<file path="config.mk">
export PLATFORM = asap7
export DESIGN_NAME = game_sequencer
export DESIGN_NICKNAME = d
export VERILOG_FILES = /design/src/rtl/game_sequencer.sv
export SDC_FILE = /design/constraint.sdc
export NUM_CORES = 1
export LEC_CHECK = 0
export ABC_AREA = 0
export BUFFER_PORTS_ARGS = -buffer_cell BUFx2_ASAP7_75t_R
export CORE_MARGIN = 3
export CORE_UTILIZATION = 40
export CORNER = TC
export DETAILED_ROUTE_END_ITERATION = 10
export PLACE_DENSITY_LB_ADDON = 0.15
export REMOVE_ABC_BUFFERS = 1
export SETUP_SLACK_MARGIN = 10.0
export SYNTH_ARGS = -nofsm -noshare
export SYNTH_HDL_FRONTEND = slang
export SYNTH_SLANG_ARGS = --single-unit
</file>
<file path="constraint.sdc">
# times in ps, capacitances in fF
create_clock -name clk -period 430 [get_ports clk]
set_clock_uncertainty 15 [all_clocks]
set_input_delay 0 -clock clk [delete_from_list [all_inputs] [get_ports clk]]
set_output_delay 0 -clock clk [all_outputs]
set_load 1 [all_outputs]
</file>
<file path="src/rtl/game_sequencer.sv">
// Game phase controller: button debounce, idle/run/dead sequencing,
// BCD score, high score and scroll speed.
module game_sequencer #(
   parameter int DEBOUNCE_TICKS = 3,
   parameter int DEAD_HOLDOFF   = 30,
   parameter int SPEED_INIT     = 1,
   parameter int SPEED_MAX      = 7
) (
   input  logic        clk,
   input  logic        rst,
   input  logic        i_button,
   input  logic        i_tick_60hz,
   input  logic        i_tick_20hz,
   input  logic        i_collision,
   output logic        o_game_start_pulse,
   output logic [1:0]  o_state,
   output logic        o_running,
   output logic [15:0] o_score,
   output logic [15:0] o_hiscore,
   output logic [2:0]  o_speed
);

   localparam logic [1:0] ST_IDLE = 2'b00;
   localparam logic [1:0] ST_RUN  = 2'b01;
   localparam logic [1:0] ST_DEAD = 2'b10;

   localparam logic [2:0] DB_TICKS = 3'(DEBOUNCE_TICKS);
   localparam logic [5:0] HOLD_INI = 6'(DEAD_HOLDOFF);
   localparam logic [2:0] SP_INIT  = 3'(SPEED_INIT);
   localparam logic [2:0] SP_MAX   = 3'(SPEED_MAX);

   logic [1:0]  state_q, state_d;
   logic        pulse_q, pulse_d;
   logic [15:0] score_q, score_d;
   logic [15:0] hiscore_q, hiscore_d;
   logic [2:0]  speed_q, speed_d;
   logic [5:0]  holdoff_q, holdoff_d;
   logic        btn_lvl_q, btn_lvl_d;
   logic [2:0]  db_cnt_q, db_cnt_d;
   logic        press_q, press_d;
   logic        start;
   logic [15:0] score_inc;

   function automatic logic [15:0] bcd_inc(input logic [15:0] v);
      logic [15:0] r;
      logic        c;
      r = v;
      c = 1'b1;
      for (int i = 0; i < 4; i++) begin
         if (c) begin
            if (r[4*i +: 4] == 4'd9) begin
               r[4*i +: 4] = 4'd0;
            end else begin
               r[4*i +: 4] = r[4*i +: 4] + 4'd1;
               c = 1'b0;
            end
         end
      end
      return r;
   endfunction

   assign score_inc = bcd_inc(score_q);

   // Debounced level only moves after DEBOUNCE_TICKS differing frame samples.
   always_comb begin
      btn_lvl_d = btn_lvl_q;
      db_cnt_d  = db_cnt_q;
      press_d   = 1'b0;
      if (i_tick_60hz) begin
         if (i_button != btn_lvl_q) begin
            if (db_cnt_q + 3'd1 == DB_TICKS) begin
               btn_lvl_d = i_button;
               db_cnt_d  = 3'd0;
               press_d   = i_button;
            end else begin
               db_cnt_d = db_cnt_q + 3'd1;
            end
         end else begin
            db_cnt_d = 3'd0;
         end
      end
   end

   always_comb begin
      state_d   = state_q;
      score_d   = score_q;
      hiscore_d = hiscore_q;
      speed_d   = speed_q;
      holdoff_d = holdoff_q;
      start     = press_q &&
                  ((state_q == ST_IDLE) ||
                   ((state_q == ST_DEAD) && (holdoff_q == 6'd0)));
      pulse_d   = start;
      unique case (state_q)
         ST_IDLE: ;
         ST_RUN: begin
            // The collision latch still holds the last death during the pulse.
            if (i_collision && !pulse_q) begin
               state_d   = ST_DEAD;
               holdoff_d = HOLD_INI;
               if (score_q > hiscore_q) hiscore_d = score_q;
            end else if (i_tick_20hz && (score_q != 16'h9999)) begin
               score_d = score_inc;
               if ((score_inc[7:0] == 8'h00) && (speed_q != SP_MAX))
                  speed_d = speed_q + 3'd1;
            end
         end
         ST_DEAD: begin
            if (i_tick_60hz && (holdoff_q != 6'd0))
               holdoff_d = holdoff_q - 6'd1;
         end
         default: state_d = ST_IDLE;
      endcase
      if (start) begin
         state_d = ST_RUN;
         score_d = 16'h0000;
         speed_d = SP_INIT;
      end
   end

   always_ff @(posedge clk) begin
      if (rst) begin
         state_q   <= ST_IDLE;
         pulse_q   <= 1'b0;
         score_q   <= 16'h0000;
         hiscore_q <= 16'h0000;
         speed_q   <= SP_INIT;
         holdoff_q <= 6'd0;
         btn_lvl_q <= 1'b0;
         db_cnt_q  <= 3'd0;
         press_q   <= 1'b0;
      end else begin
         state_q   <= state_d;
         pulse_q   <= pulse_d;
         score_q   <= score_d;
         hiscore_q <= hiscore_d;
         speed_q   <= speed_d;
         holdoff_q <= holdoff_d;
         btn_lvl_q <= btn_lvl_d;
         db_cnt_q  <= db_cnt_d;
         press_q   <= press_d;
      end
   end

   assign o_game_start_pulse = pulse_q;
   assign o_state            = state_q;
   assign o_running          = (state_q == ST_RUN);
   assign o_score            = score_q;
   assign o_hiscore          = hiscore_q;
   assign o_speed            = speed_q;

endmodule
</file>
---- Yosys cells after proc, flatten, opt, wreduce, memory -nomap -nowiden ----
Index checks and enable logic that the tools add are counted.
cells by class
  add/sub/neg operators ................... 7
  multiply operators ...................... 0
  div/mod/pow operators ................... 0
  $lt $le $gt $ge ......................... 1
  equal/unequal tests ..................... 14
  shifts and indexed selects .............. 0
  multiplexer cells ....................... 18
  bitwise operators ....................... 5
  reduce and logical (&&, ||, !) cells .... 25
operator list
  kind                  count
  $mux 4                5
  $add 4x1->4 const B   4
  $eq 4x4->1 const B    4
  $gt 16x16->1          1
  $ne 16x16->1 const B  1
  $mux 6                2
  $pmux 6 s2            1
  $reduce_and 3->1      4
  $reduce_and 4->1      3
  $logic_not 8->1       1
  $add 3x1->3 const B   2
  $logic_and 1x1->1     6
  $logic_not 6->1       1
  $mux 1                6
  $mux 3                2
  $ne 2x1->1 const B    3
  $reduce_bool 6->1     1
  $sub 6x1->6 const B   1
  $not 1->1             5
  $pmux 2 s2            1
  $reduce_and 2->1      2
  $reduce_or 2->1       2
  $reduce_or 4->1       1
  $eq 3x2->1 const B    1
  other kinds (10)      10
word-level totals
  register bits after elaboration ......... 49
  bits in latches ......................... 0
  memory bits (writable) .................. 0
  memory bits (read-only) ................. 0
  output and inout port bits .............. 39
  memories kept ........................... 0

---- Longest topological paths before layout ----
Gate-level depths: netlist of run 1.
  depth in word-level cells ............... 6
  depth in mapped cells ................... 10

---- Worst setup path before layout of run 1 ----
Ideal clock, no wire load.
  path type ............................... reg-to-reg
  from .................................... register score_q[10], in the netlist o_score[10]
  to ...................................... register hiscore_q[10], in the netlist o_hiscore[10]
  setup time .............................. 21.6 ps
  arrival time ............................ 302.2 ps
  required time ........................... 393.4 ps
  path slack .............................. 91.1 ps
  stages on the path, launching flop included .. 10
  buffers on the path ..................... 2
  cells stage by stage .................... DFFHQNx1 XNOR2x2 OA211x2 AND2x2 OA21x2 OA211x2 BUFx6f BUFx3 OA21x2 AOI211x1
on the way
  longest elaborated chain between the ends .. 2
RTL lines
  element                     RTL line  RTL
  start, declared             34        logic [15:0] score_q, score_d;
  start signal, assigned      135       score_q <= score_d;
  $gt 16x16->1                101       if (score_q > hiscore_q) hiscore_d = score_q;
  $reduce_and 3->1 (no line)  n/a
  end signal, assigned        136       hiscore_q <= hiscore_d;
  end, declared               35        logic [15:0] hiscore_q, hiscore_d;
Several ways; a longest one is shown, not always the timed one.
A chain may end at the register's enable or synchronous reset.

---- Final worst setup path of run 1 ----
  from .................................... register score_q[14], in the netlist o_score[14]
  to ...................................... register hiscore_q[1], in the netlist o_hiscore[1]
on the way
  longest elaborated chain between the ends .. 2
RTL lines
  element                     RTL line
  $gt 16x16->1                101
  $reduce_and 3->1 (no line)  n/a
Every way passes these cells.

==> flow_summary.yaml, run 1 <==
final_layout:
  final_cells: 470
  fillCellCount: 560
  final_common_cell: "BUFx2"
  fin_util_pct: 47.7
  syn2layout_area_growth_pct: 13.6
  num-nets-final: 402
  diodes: 0
  drive_gt1_share_pct: 42.9
  final_cell_mix: "BUFx2 (67), DFFHQNx1 (49), INVx1 (38), OA21x2 (30), OR3x1 (21)"
worst_setup_path:
  timing.critical_path.fanout_max: 17
  rr_startpoint: "o_score[14]"
  critPathMaxStageDelay_ps: 87
  cp.required_ps: 464
  worstSetupEndpointType: "register"
  startpoint_type: "register"
  cpMaxStageDelayCell: "DFFHQNx1"
  crit_arrival_ps: 415
  timing.rr.end: "o_hiscore[1]"
  worstSetupPathType: "register to register"
  regToRegSetupSlack_ps: 49
  cp_cell_sequence: "XNOR2x1 -> AND4x1 -> AND4x1 -> NAND2x1 -> OA211x2 -> NOR2x2 -> OA211x2"
  rr_worst_depth: 7
yosys:
  yosys.area_share.simple_pct: 23.1
  synth_xor_area_share_pct: 7.91
  ys_types: 36
  synth-seq-cells: 49
  synth_flop_cell: "DFFHQNx1"
  yosysWarnings: 1
  synth_comb_area_leader: "compound AO/OA/AOI/OAI gates"
  synth_cells: 340
  async_reset_ff_share_pct: 0
  syn-cell-area_um2: 43.5
  seq_area_frac_synth_pct: 32.9
  synth-compound-area-share_pct: 25.7
  synth_fa_ha_area_share_pct: 0.604
  syn_avg_cell_area_um2: 0.128
sta:
  period_needed_ps: 381
  rsz0062_at_grt: "false"
  finalSetupViolations: 0
  holdWs_ps: 4.07
  hold_viol: 0
  relSlewSlack_pct: 66.8
  period_share_pct: 88.6
  slew_violations: 0
  tns_ps: 0
  worst_pin_slew_ps: 106
  fmax_mhz: 2630
drt:
  post_drt_wl_per_cell_um: 2.04
  vias_per_cell: 6.83
  vias: 3209
  ant_nets: 0
  drc_errors: 0
  drt_first_pass_iters: 3
  dr.first_iter.drc_count: 45
  wl_um: 958
pwr:
  power.total_w: 0.000226
  internal_power_w: 0.000174
  vdd_drop_max_mv: 3.39
  comb_power_share_pct: 4.1
  seqPwrFrac_pct: 59.3
  power.density_nw_per_um2: 4580
  p_clk_share_pct: 36.6
  switchingPower_w: 0.0000520
  p_leak_nw: 53.5
  switching_share_pct: 23.0
worst_hold_path:
  holdPathEnd: "o_score[6]"
  min_from: "i_tick_20hz"
  hp-class: "input port to register"
  min_path_cells: 5
clock_network:
  clock_sinks: 49
  cts_buffers: 5
  cts.clk_slew.worst_paths_ps: 45
  htreeDepth: 2
  cts.path.max_buffers: 2
  clock_latency_ps: 62
  root_buffer: "BUFx2"
  tritoncts: "done"
  cts.repair.resized: 0
grt:
  grt_pass1_wl_mm: 1.47
  grt_max_degree: 18
  overflow: 0
  grt_use_total_pct: 4.30
  grt_pass1_vias: 2916
die:
  die-width_um: 16.4
  core.rowCount: 37
  initial_core_util_pct: 42.0
  core_um2: 104
  io_pins: 45
  dieArea_um2: 270
  die_h_um: 16.4
placed_design:
  dp.cells: 445
  routabilityCongestion: 0.556
  portBuffers: 44
  dp_hpwl_um: 730
outcome:
  status: "finished clean"
job:
  maxCapViolations: 0
[per-layer routing]
metal	global-route usage [%]	vias up	routed length, um	part of all wire, %
M1	-	1278	-	-
M2	9.01	1747	377	39
M3	7.96	149	433	45
M4	2.37	35	98	10
M5	1.73	0	48	5.0
M6	0	0	0	0
M7	0	-	0	0
[worst max-delay path, delay by kind of cell (launching register included)]
family,cells,cell delay [ps]
DFF,1,87
xor gates and xnor gates,1,30
AOI/OAI and AO/OA,2,102
and+or+nand+nor,4,130
[cell families (layout without fill, tap and decap cells)]
logic type | after synthesis | after routing
simple gates | 109 | 109
compound gates | 94 | 94
buf+inv | 65 | 121
flops | 49 | 49
xor+xnor | 21 | 21
fa+ha+maj | 2 | 2
[what timing repair did]
item | CTS | global route
hold buffers | 18 | 0
endpoints found under the hold margin | 25 | 0
setup buffers | 0 | 0
[how the worst max path moves through the flow]
stage                start            end  slack, ps  cells past startpoint
2_1_floorplan   o_score[1]  o_hiscore[13]         71                      7
6_report       o_score[14]   o_hiscore[1]         49                      7
3_5_place_dp   o_score[13]   o_hiscore[8]         53                      7
5_1_grt        o_score[14]   o_hiscore[1]         36                      7
3_3_place_gp    o_score[2]   o_hiscore[1]         56                      7
4_1_cts        o_score[13]   o_hiscore[1]         48                      7
[cell type report]
class | instances | area, um^2 | share of cell area, %
Multi-Input combinational cell | 226 | 24.9 | 50.4
Sequential cell | 49 | 14.3 | 28.9
Timing Repair Buffer | 67 | 4.96 | 10.0
Inverter | 47 | 2.22 | 4.49
Tap cell | 74 | 2.16 | 4.37
Clock buffer | 6 | 0.802 | 1.62
Clock inverter | 1 | 0.102 | 0.207
[synth_stat cells, types with 2 or more instances]
cell type  number  share of area, %
OR2x2           4              0.80
OR4x1           5               1.2
MAJx2           2              0.60
AOI22x1         4               1.3
AND3x1         14               2.8
XNOR2x1         5               2.0
OR5x1           2              0.54
AO22x1          3              0.91
AO221x1         2              0.67
XNOR2x2        15               5.5
OAI22x1         2              0.67
OR3x1          21               4.2
BUFx2           5              0.84
NAND2x1        20               4.0
BUFx4f          2              0.54
OA21x2         30               7.0
AND4x1         10               2.3
INVx2           7              0.94
AND5x1          3              0.80
BUFx6f          6               2.0
AOI21x1         7               1.9
DFFHQNx1       49                33
INVx3           2              0.34
NOR2x1         11               2.2
INVx1          38               3.8
BUFx3           4              0.80
OA211x2        17               4.6
AO21x1         15               3.0
AOI211x1       12               4.8
AND2x2         17               3.4
[registers in the layout, indices dropped and copies added (netlist names)]
register	cells
press_q	1
o_hiscore	16
holdoff_q	6
db_cnt_q	3
o_score	16
btn_lvl_q	1
o_state	2
o_game_start_pulse	1
o_speed	3
[power by group through the flow]
stage	clock (W)	sequential [W]	combinational, W
after floorplan	0	0.000140	0.00000343
after global placement	0	0.000141	0.00000675
after detailed placement	0	0.000141	0.00000688
after CTS	0.0000846	0.000134	0.00000934
after global routing	0.0000887	0.000134	0.00000976
final	0.0000829	0.000134	0.00000922
[per-stage QoR]
stage	worst slack, ps	area (um^2)
6_report	49.1	49.4
5_1_grt	36.5	49.4
4_1_cts	48.2	49.4
3_5_place_dp	53.4	47.2
3_3_place_gp	56.2	47.2
2_1_floorplan	70.7	41.4
Power figures use the tool's default switching activity.
==> inputs of run 2 (changes only) <==
--- a/config.mk
+++ b/config.mk
@@ -10,6 +10,7 @@
 export CORE_MARGIN = 3
 export CORE_UTILIZATION = 40
 export CORNER = TC
+export CTS_BUF_LIST = BUFx2_ASAP7_75t_R
 export DETAILED_ROUTE_END_ITERATION = 10
 export PLACE_DENSITY_LB_ADDON = 0.15
 export REMOVE_ABC_BUFFERS = 1
==> flow_summary.yaml, run 2 (same netlist as run 1, synthesis figures left out) <==
outcome:
  status: "finished clean"
worst_setup_path:
  startpoint_type: "register"
  rr_worst_depth: 7
  timing.critical_path.fanout_max: 17
  crit_start: "o_score[14]"
  worstSetupEndpointType: "register"
  worstSetupPathType: "register to register"
  endpoint: "o_hiscore[1]"
  timing.rr.end: "o_hiscore[1]"
  crit_arrival_ps: 414
  cp.required_ps: 464
  regToRegSetupSlack_ps: 49
  rr_startpoint: "o_score[14]"
final_layout:
  syn2layout_area_growth_pct: 12.8
  drive_gt1_share_pct: 42.9
  diodes: 0
  final_common_cell: "BUFx2"
  fillCellCount: 562
  final_design_area_no_fill_um2: 49.1
  final_cell_mix: "BUFx2 (67), DFFHQNx1 (49), INVx1 (38), OA21x2 (30), OR3x1 (21)"
  num-nets-final: 402
placed_design:
  dpl_cell_area_um2: 47.2
  routabilityCongestion: 0.556
  dpl_worst_slack_ps: 53.4
  portBuffers: 44
  dp_hpwl_um: 730
clock_network:
  cts.repair.resized: 0
  clock_sinks: 49
  cts_hold_buf: 18
  clock_latency_ps: 62
  cts_buffers: 5
  root_buffer: "BUFx2"
  tritoncts: "done"
  postCtsSetupBuffers: 0
  cts.clk_slew.worst_paths_ps: 44
  htreeDepth: 2
  cts.path.max_buffers: 2
sta:
  hold_viol: 0
  worst_pin_slew_ps: 108
  tns_ps: 0
  rsz0062_at_grt: "false"
  period_needed_ps: 381
  finalSetupViolations: 0
  fmax_mhz: 2630
  period_share_pct: 88.5
  setup_ws_ps: 49.4
  relSlewSlack_pct: 66.3
  slew_violations: 0
worst_hold_path:
  min_path_cells: 5
  hp-class: "input port to register"
drt:
  wl_um: 956
  drc_errors: 0
  drt_first_pass_iters: 3
  ant_nets: 0
  post_drt_wl_per_cell_um: 2.03
  dr.first_iter.drc_count: 73
  vias_per_cell: 6.77
  vias: 3180
grt:
  grt_use_total_pct: 4.30
  grt_pass1_wl_mm: 1.47
  grt_max_degree: 18
  grt_pass1_vias: 2913
  overflow: 0
die:
  dieArea_um2: 270
  die_h_um: 16.4
  io_pins: 45
  core.rowCount: 37
  initial_core_util_pct: 42.0
  core_um2: 104
  die-width_um: 16.4
pwr:
  vdd_drop_max_mv: 2.06
  p_leak_nw: 52.9
  power.density_nw_per_um2: 4160
job:
  maxCapViolations: 0
==> run 2: changes by cell type in the layout (fill, tap and decap cells not counted), sizes merged <==
cell | previous run | this run
BUF | 73 | 72
INV | 48 | 49
==> run 2: worst max-delay path: stages (launching register included) <==
cell and delay, ps:
DFFHQNx1 87, XNOR2x1 30, AND4x1 36, AND4x1 36, NAND2x1 10, OA211x2 60
NOR2x2 48, OA211x2 40
==> run 2: worst min-delay path by stage <==
stage                      startpoint     endpoint  slack [ps]
after floorplan                   rst  db_cnt_q[1]         -20
after detailed placement     i_button      press_q          16
after CTS                 i_tick_20hz   o_score[6]           2
final                     i_tick_20hz   o_score[6]           5
after global placement       i_button      press_q          15
after global routing      i_tick_20hz   o_score[5]         0.6
==> run 2: report_power, final <==
part | internal, W | leakage (nW) | switching (W)
clock | 0.0000147 | 0.571 | 0.0000462
combinational | 0.00000399 | 41.6 | 0.00000519
sequential | 0.000134 | 10.7 | 0.000000378
==> run 2: area by class of cell <==
type / instances / area, um^2 / share of cell area (%)
inverters: 47 / 2.22 / 4.52
multi-input cells: 226 / 24.9 / 50.7
repair buffers: 67 / 4.96 / 10.1
clock inverters: 2 / 0.190 / 0.386
clock buffers: 5 / 0.365 / 0.743
well taps: 74 / 2.16 / 4.40
flip-flops and latches: 49 / 14.3 / 29.1
==> run 2: metrics by stage <==
stage                     instances  hold WS [ps]  total power, W  util (%)
after floorplan                 322         -20.3        0.000144         -
after detailed placement        445          15.8        0.000147      45.6
final                           470          4.56        0.000204      47.4
after global routing            470         0.616        0.000211      47.4
after global placement          445          15.5        0.000147      45.6
after CTS                       470          1.71        0.000207      47.4
==> run 2: layer usage <==
metal	vias to the layer above	global-route usage, %	wire length (um)	part of all wire [%]
M7	-	0	0	0
M5	0	1.77	50	5.2
M2	1734	8.96	372	39
M4	35	2.37	99	10
M1	1277	-	-	-
M3	134	7.99	434	45
M6	0	0	0	0
==> inputs of run 3 (changes only) <==
==> constraint.sdc (replaced) <==
# times in ps, capacitances in fF
create_clock -name clk -period 470 [get_ports clk]
set_clock_uncertainty 15 [all_clocks]
set_input_delay 0 -clock clk [delete_from_list [all_inputs] [get_ports clk]]
set_output_delay 0 -clock clk [all_outputs]
set_load 1 [all_outputs]
==> flow_summary.yaml, run 3 (same netlist as run 1, synthesis figures left out) <==
clock_network:
  postCtsSetupBuffers: 0
  clock_sinks: 49
  root_buffer: "BUFx2"
  cts.clk_slew.worst_paths_ps: 43
  clock_latency_ps: 61
  tritoncts: "done"
  cts.path.max_buffers: 2
  htreeDepth: 2
  cts.repair.resized: 0
  cts_buffers: 5
drt:
  dr.first_iter.drc_count: 37
  vias: 3176
  post_drt_wl_per_cell_um: 2.08
  ant_nets: 0
  drc_errors: 0
  wl_m4_um: 86
  drt_first_pass_iters: 4
  wl_m2_um: 381
  dr_wl_m3_um: 441
  wl_um: 965
  vias_per_cell: 6.83
die:
  io_pins: 45
  core_um2: 104
  initial_core_util_pct: 42.0
  die_h_um: 16.4
  core.rowCount: 37
  die-width_um: 16.4
  dieArea_um2: 270
sta:
  finalSetupViolations: 0
  tns_ps: 0
  rsz0062_at_grt: "false"
  relSlewSlack_pct: 64.0
  period_needed_ps: 388
  hold_viol: 0
  fmax_mhz: 2580
  period_share_pct: 82.5
  holdWs_ps: 4.50
  worst_pin_slew_ps: 115
  slew_violations: 0
placed_design:
  portBuffers: 44
  routabilityCongestion: 0.577
  dp_hpwl_um: 722
worst_setup_path:
  worstSetupEndpointType: "register"
  cp.required_ps: 504
  crit_arrival_ps: 422
  timing.critical_path.fanout_max: 17
  worstSetupPathType: "register to register"
  startpoint_type: "register"
grt:
  gr-usage-m4_pct: 2.15
  grt_max_degree: 18
  grtUsagem3_pct: 8.24
  grt_pass1_vias: 2984
  grtUsagem2_pct: 8.83
  overflow: 0
  grt-busiest-layer: "M2"
  grt_pass1_wl_mm: 1.48
  grt_use_total_pct: 4.35
final_layout:
  final_cell_mix: "BUFx2 (67), DFFHQNx1 (49), INVx1 (38), OA21x2 (30), OR3x1 (21)"
  fin_util_pct: 46.9
  diodes: 0
  final_common_cell: "BUFx2"
  syn2layout_area_growth_pct: 11.7
  drive_gt1_share_pct: 42.2
  num-nets-final: 397
  fillCellCount: 582
pwr:
  p_clk_share_pct: 28.9
  internal_power_w: 0.000138
  seqPwrFrac_pct: 66.7
  vdd_drop_max_mv: 1.34
  switching_share_pct: 24.9
  power.density_nw_per_um2: 3790
  p_leak_nw: 51.8
  power.total_w: 0.000184
  switchingPower_w: 0.0000458
  comb_power_share_pct: 4.5
worst_hold_path:
  hp-class: "input port to register"
outcome:
  status: "finished clean"
job:
  maxCapViolations: 0
## run 3: changes by cell type in the layout (fill, tap and decap cells not counted)
cell | before | now
INVx3 | 2 | 3
INVx4 | 1 | 0
INVx2 | 7 | 8
INVx5 | 1 | 0
BUFx3 | 5 | 0
## run 3: final cells by class
type	count	area, um^2	share of cell area [%]
clock buffers	5	0.365	0.751
clock inverters	2	0.131	0.270
inverters	47	2.22	4.56
multi-input cells	226	24.9	51.2
flip-flops and latches	49	14.3	29.4
well taps	74	2.16	4.44
repair buffers	62	4.52	9.31
## run 3: final timing paths
kind                 from            to  slack [ps]  cells after the start
max            o_score[1]  o_hiscore[5]          82                      7
max reg2reg    o_score[1]  o_hiscore[5]          82                      7
min           i_tick_20hz    o_score[5]           5                      5
min reg2reg  holdoff_q[5]  holdoff_q[5]          43                      2
## run 3: stage by stage
| stage | cells | cell area (um^2) | setup slack (ps) |
|---|---|---|---|
| floorplan | 322 | 41.4 | 111 |
| global placement | 440 | 46.8 | 90.6 |
| detailed placement | 440 | 46.8 | 86.0 |
| CTS | 465 | 48.6 | 84.9 |
| global route | 465 | 48.6 | 71.8 |
| finish | 465 | 48.6 | 82.1 |
## run 3: power by group through the flow
| stage | clock network [W] | logic, W | registers [W] |
|---|---|---|---|
| 6_report | 0.0000532 | 0.00000820 | 0.000123 |
| 5_1_grt | 0.0000585 | 0.00000867 | 0.000123 |
| 4_1_cts | 0.0000546 | 0.00000822 | 0.000123 |
| 3_5_place_dp | 0 | 0.00000596 | 0.000129 |
| 3_3_place_gp | 0 | 0.00000592 | 0.000129 |
| 2_1_floorplan | 0 | 0.00000314 | 0.000129 |
## run 3: critical path, cell delays in order, from the launching register on
cell,delay [ps]
DFFHQNx1,97
XNOR2x2,44
AND4x1,32
AND3x1,27
NAND2x1,9
OA211x2,61
NOR2x2,47
OA211x2,41
## run 3: repair_timing
action / in CTS / in global routing
endpoints found under the setup margin: 0 / 0
endpoints found under the hold margin: 25 / 0
hold buffers: 18 / 0
## run 3: layer usage
| metal | share of wire, % | vias to the layer above |
|---|---|---|
| M1 | - | 1268 |
| M2 | 39 | 1729 |
| M3 | 46 | 143 |
| M4 | 8.9 | 36 |
| M5 | 5.8 | 0 |
| M6 | 0 | 0 |
| M7 | 0 | - |
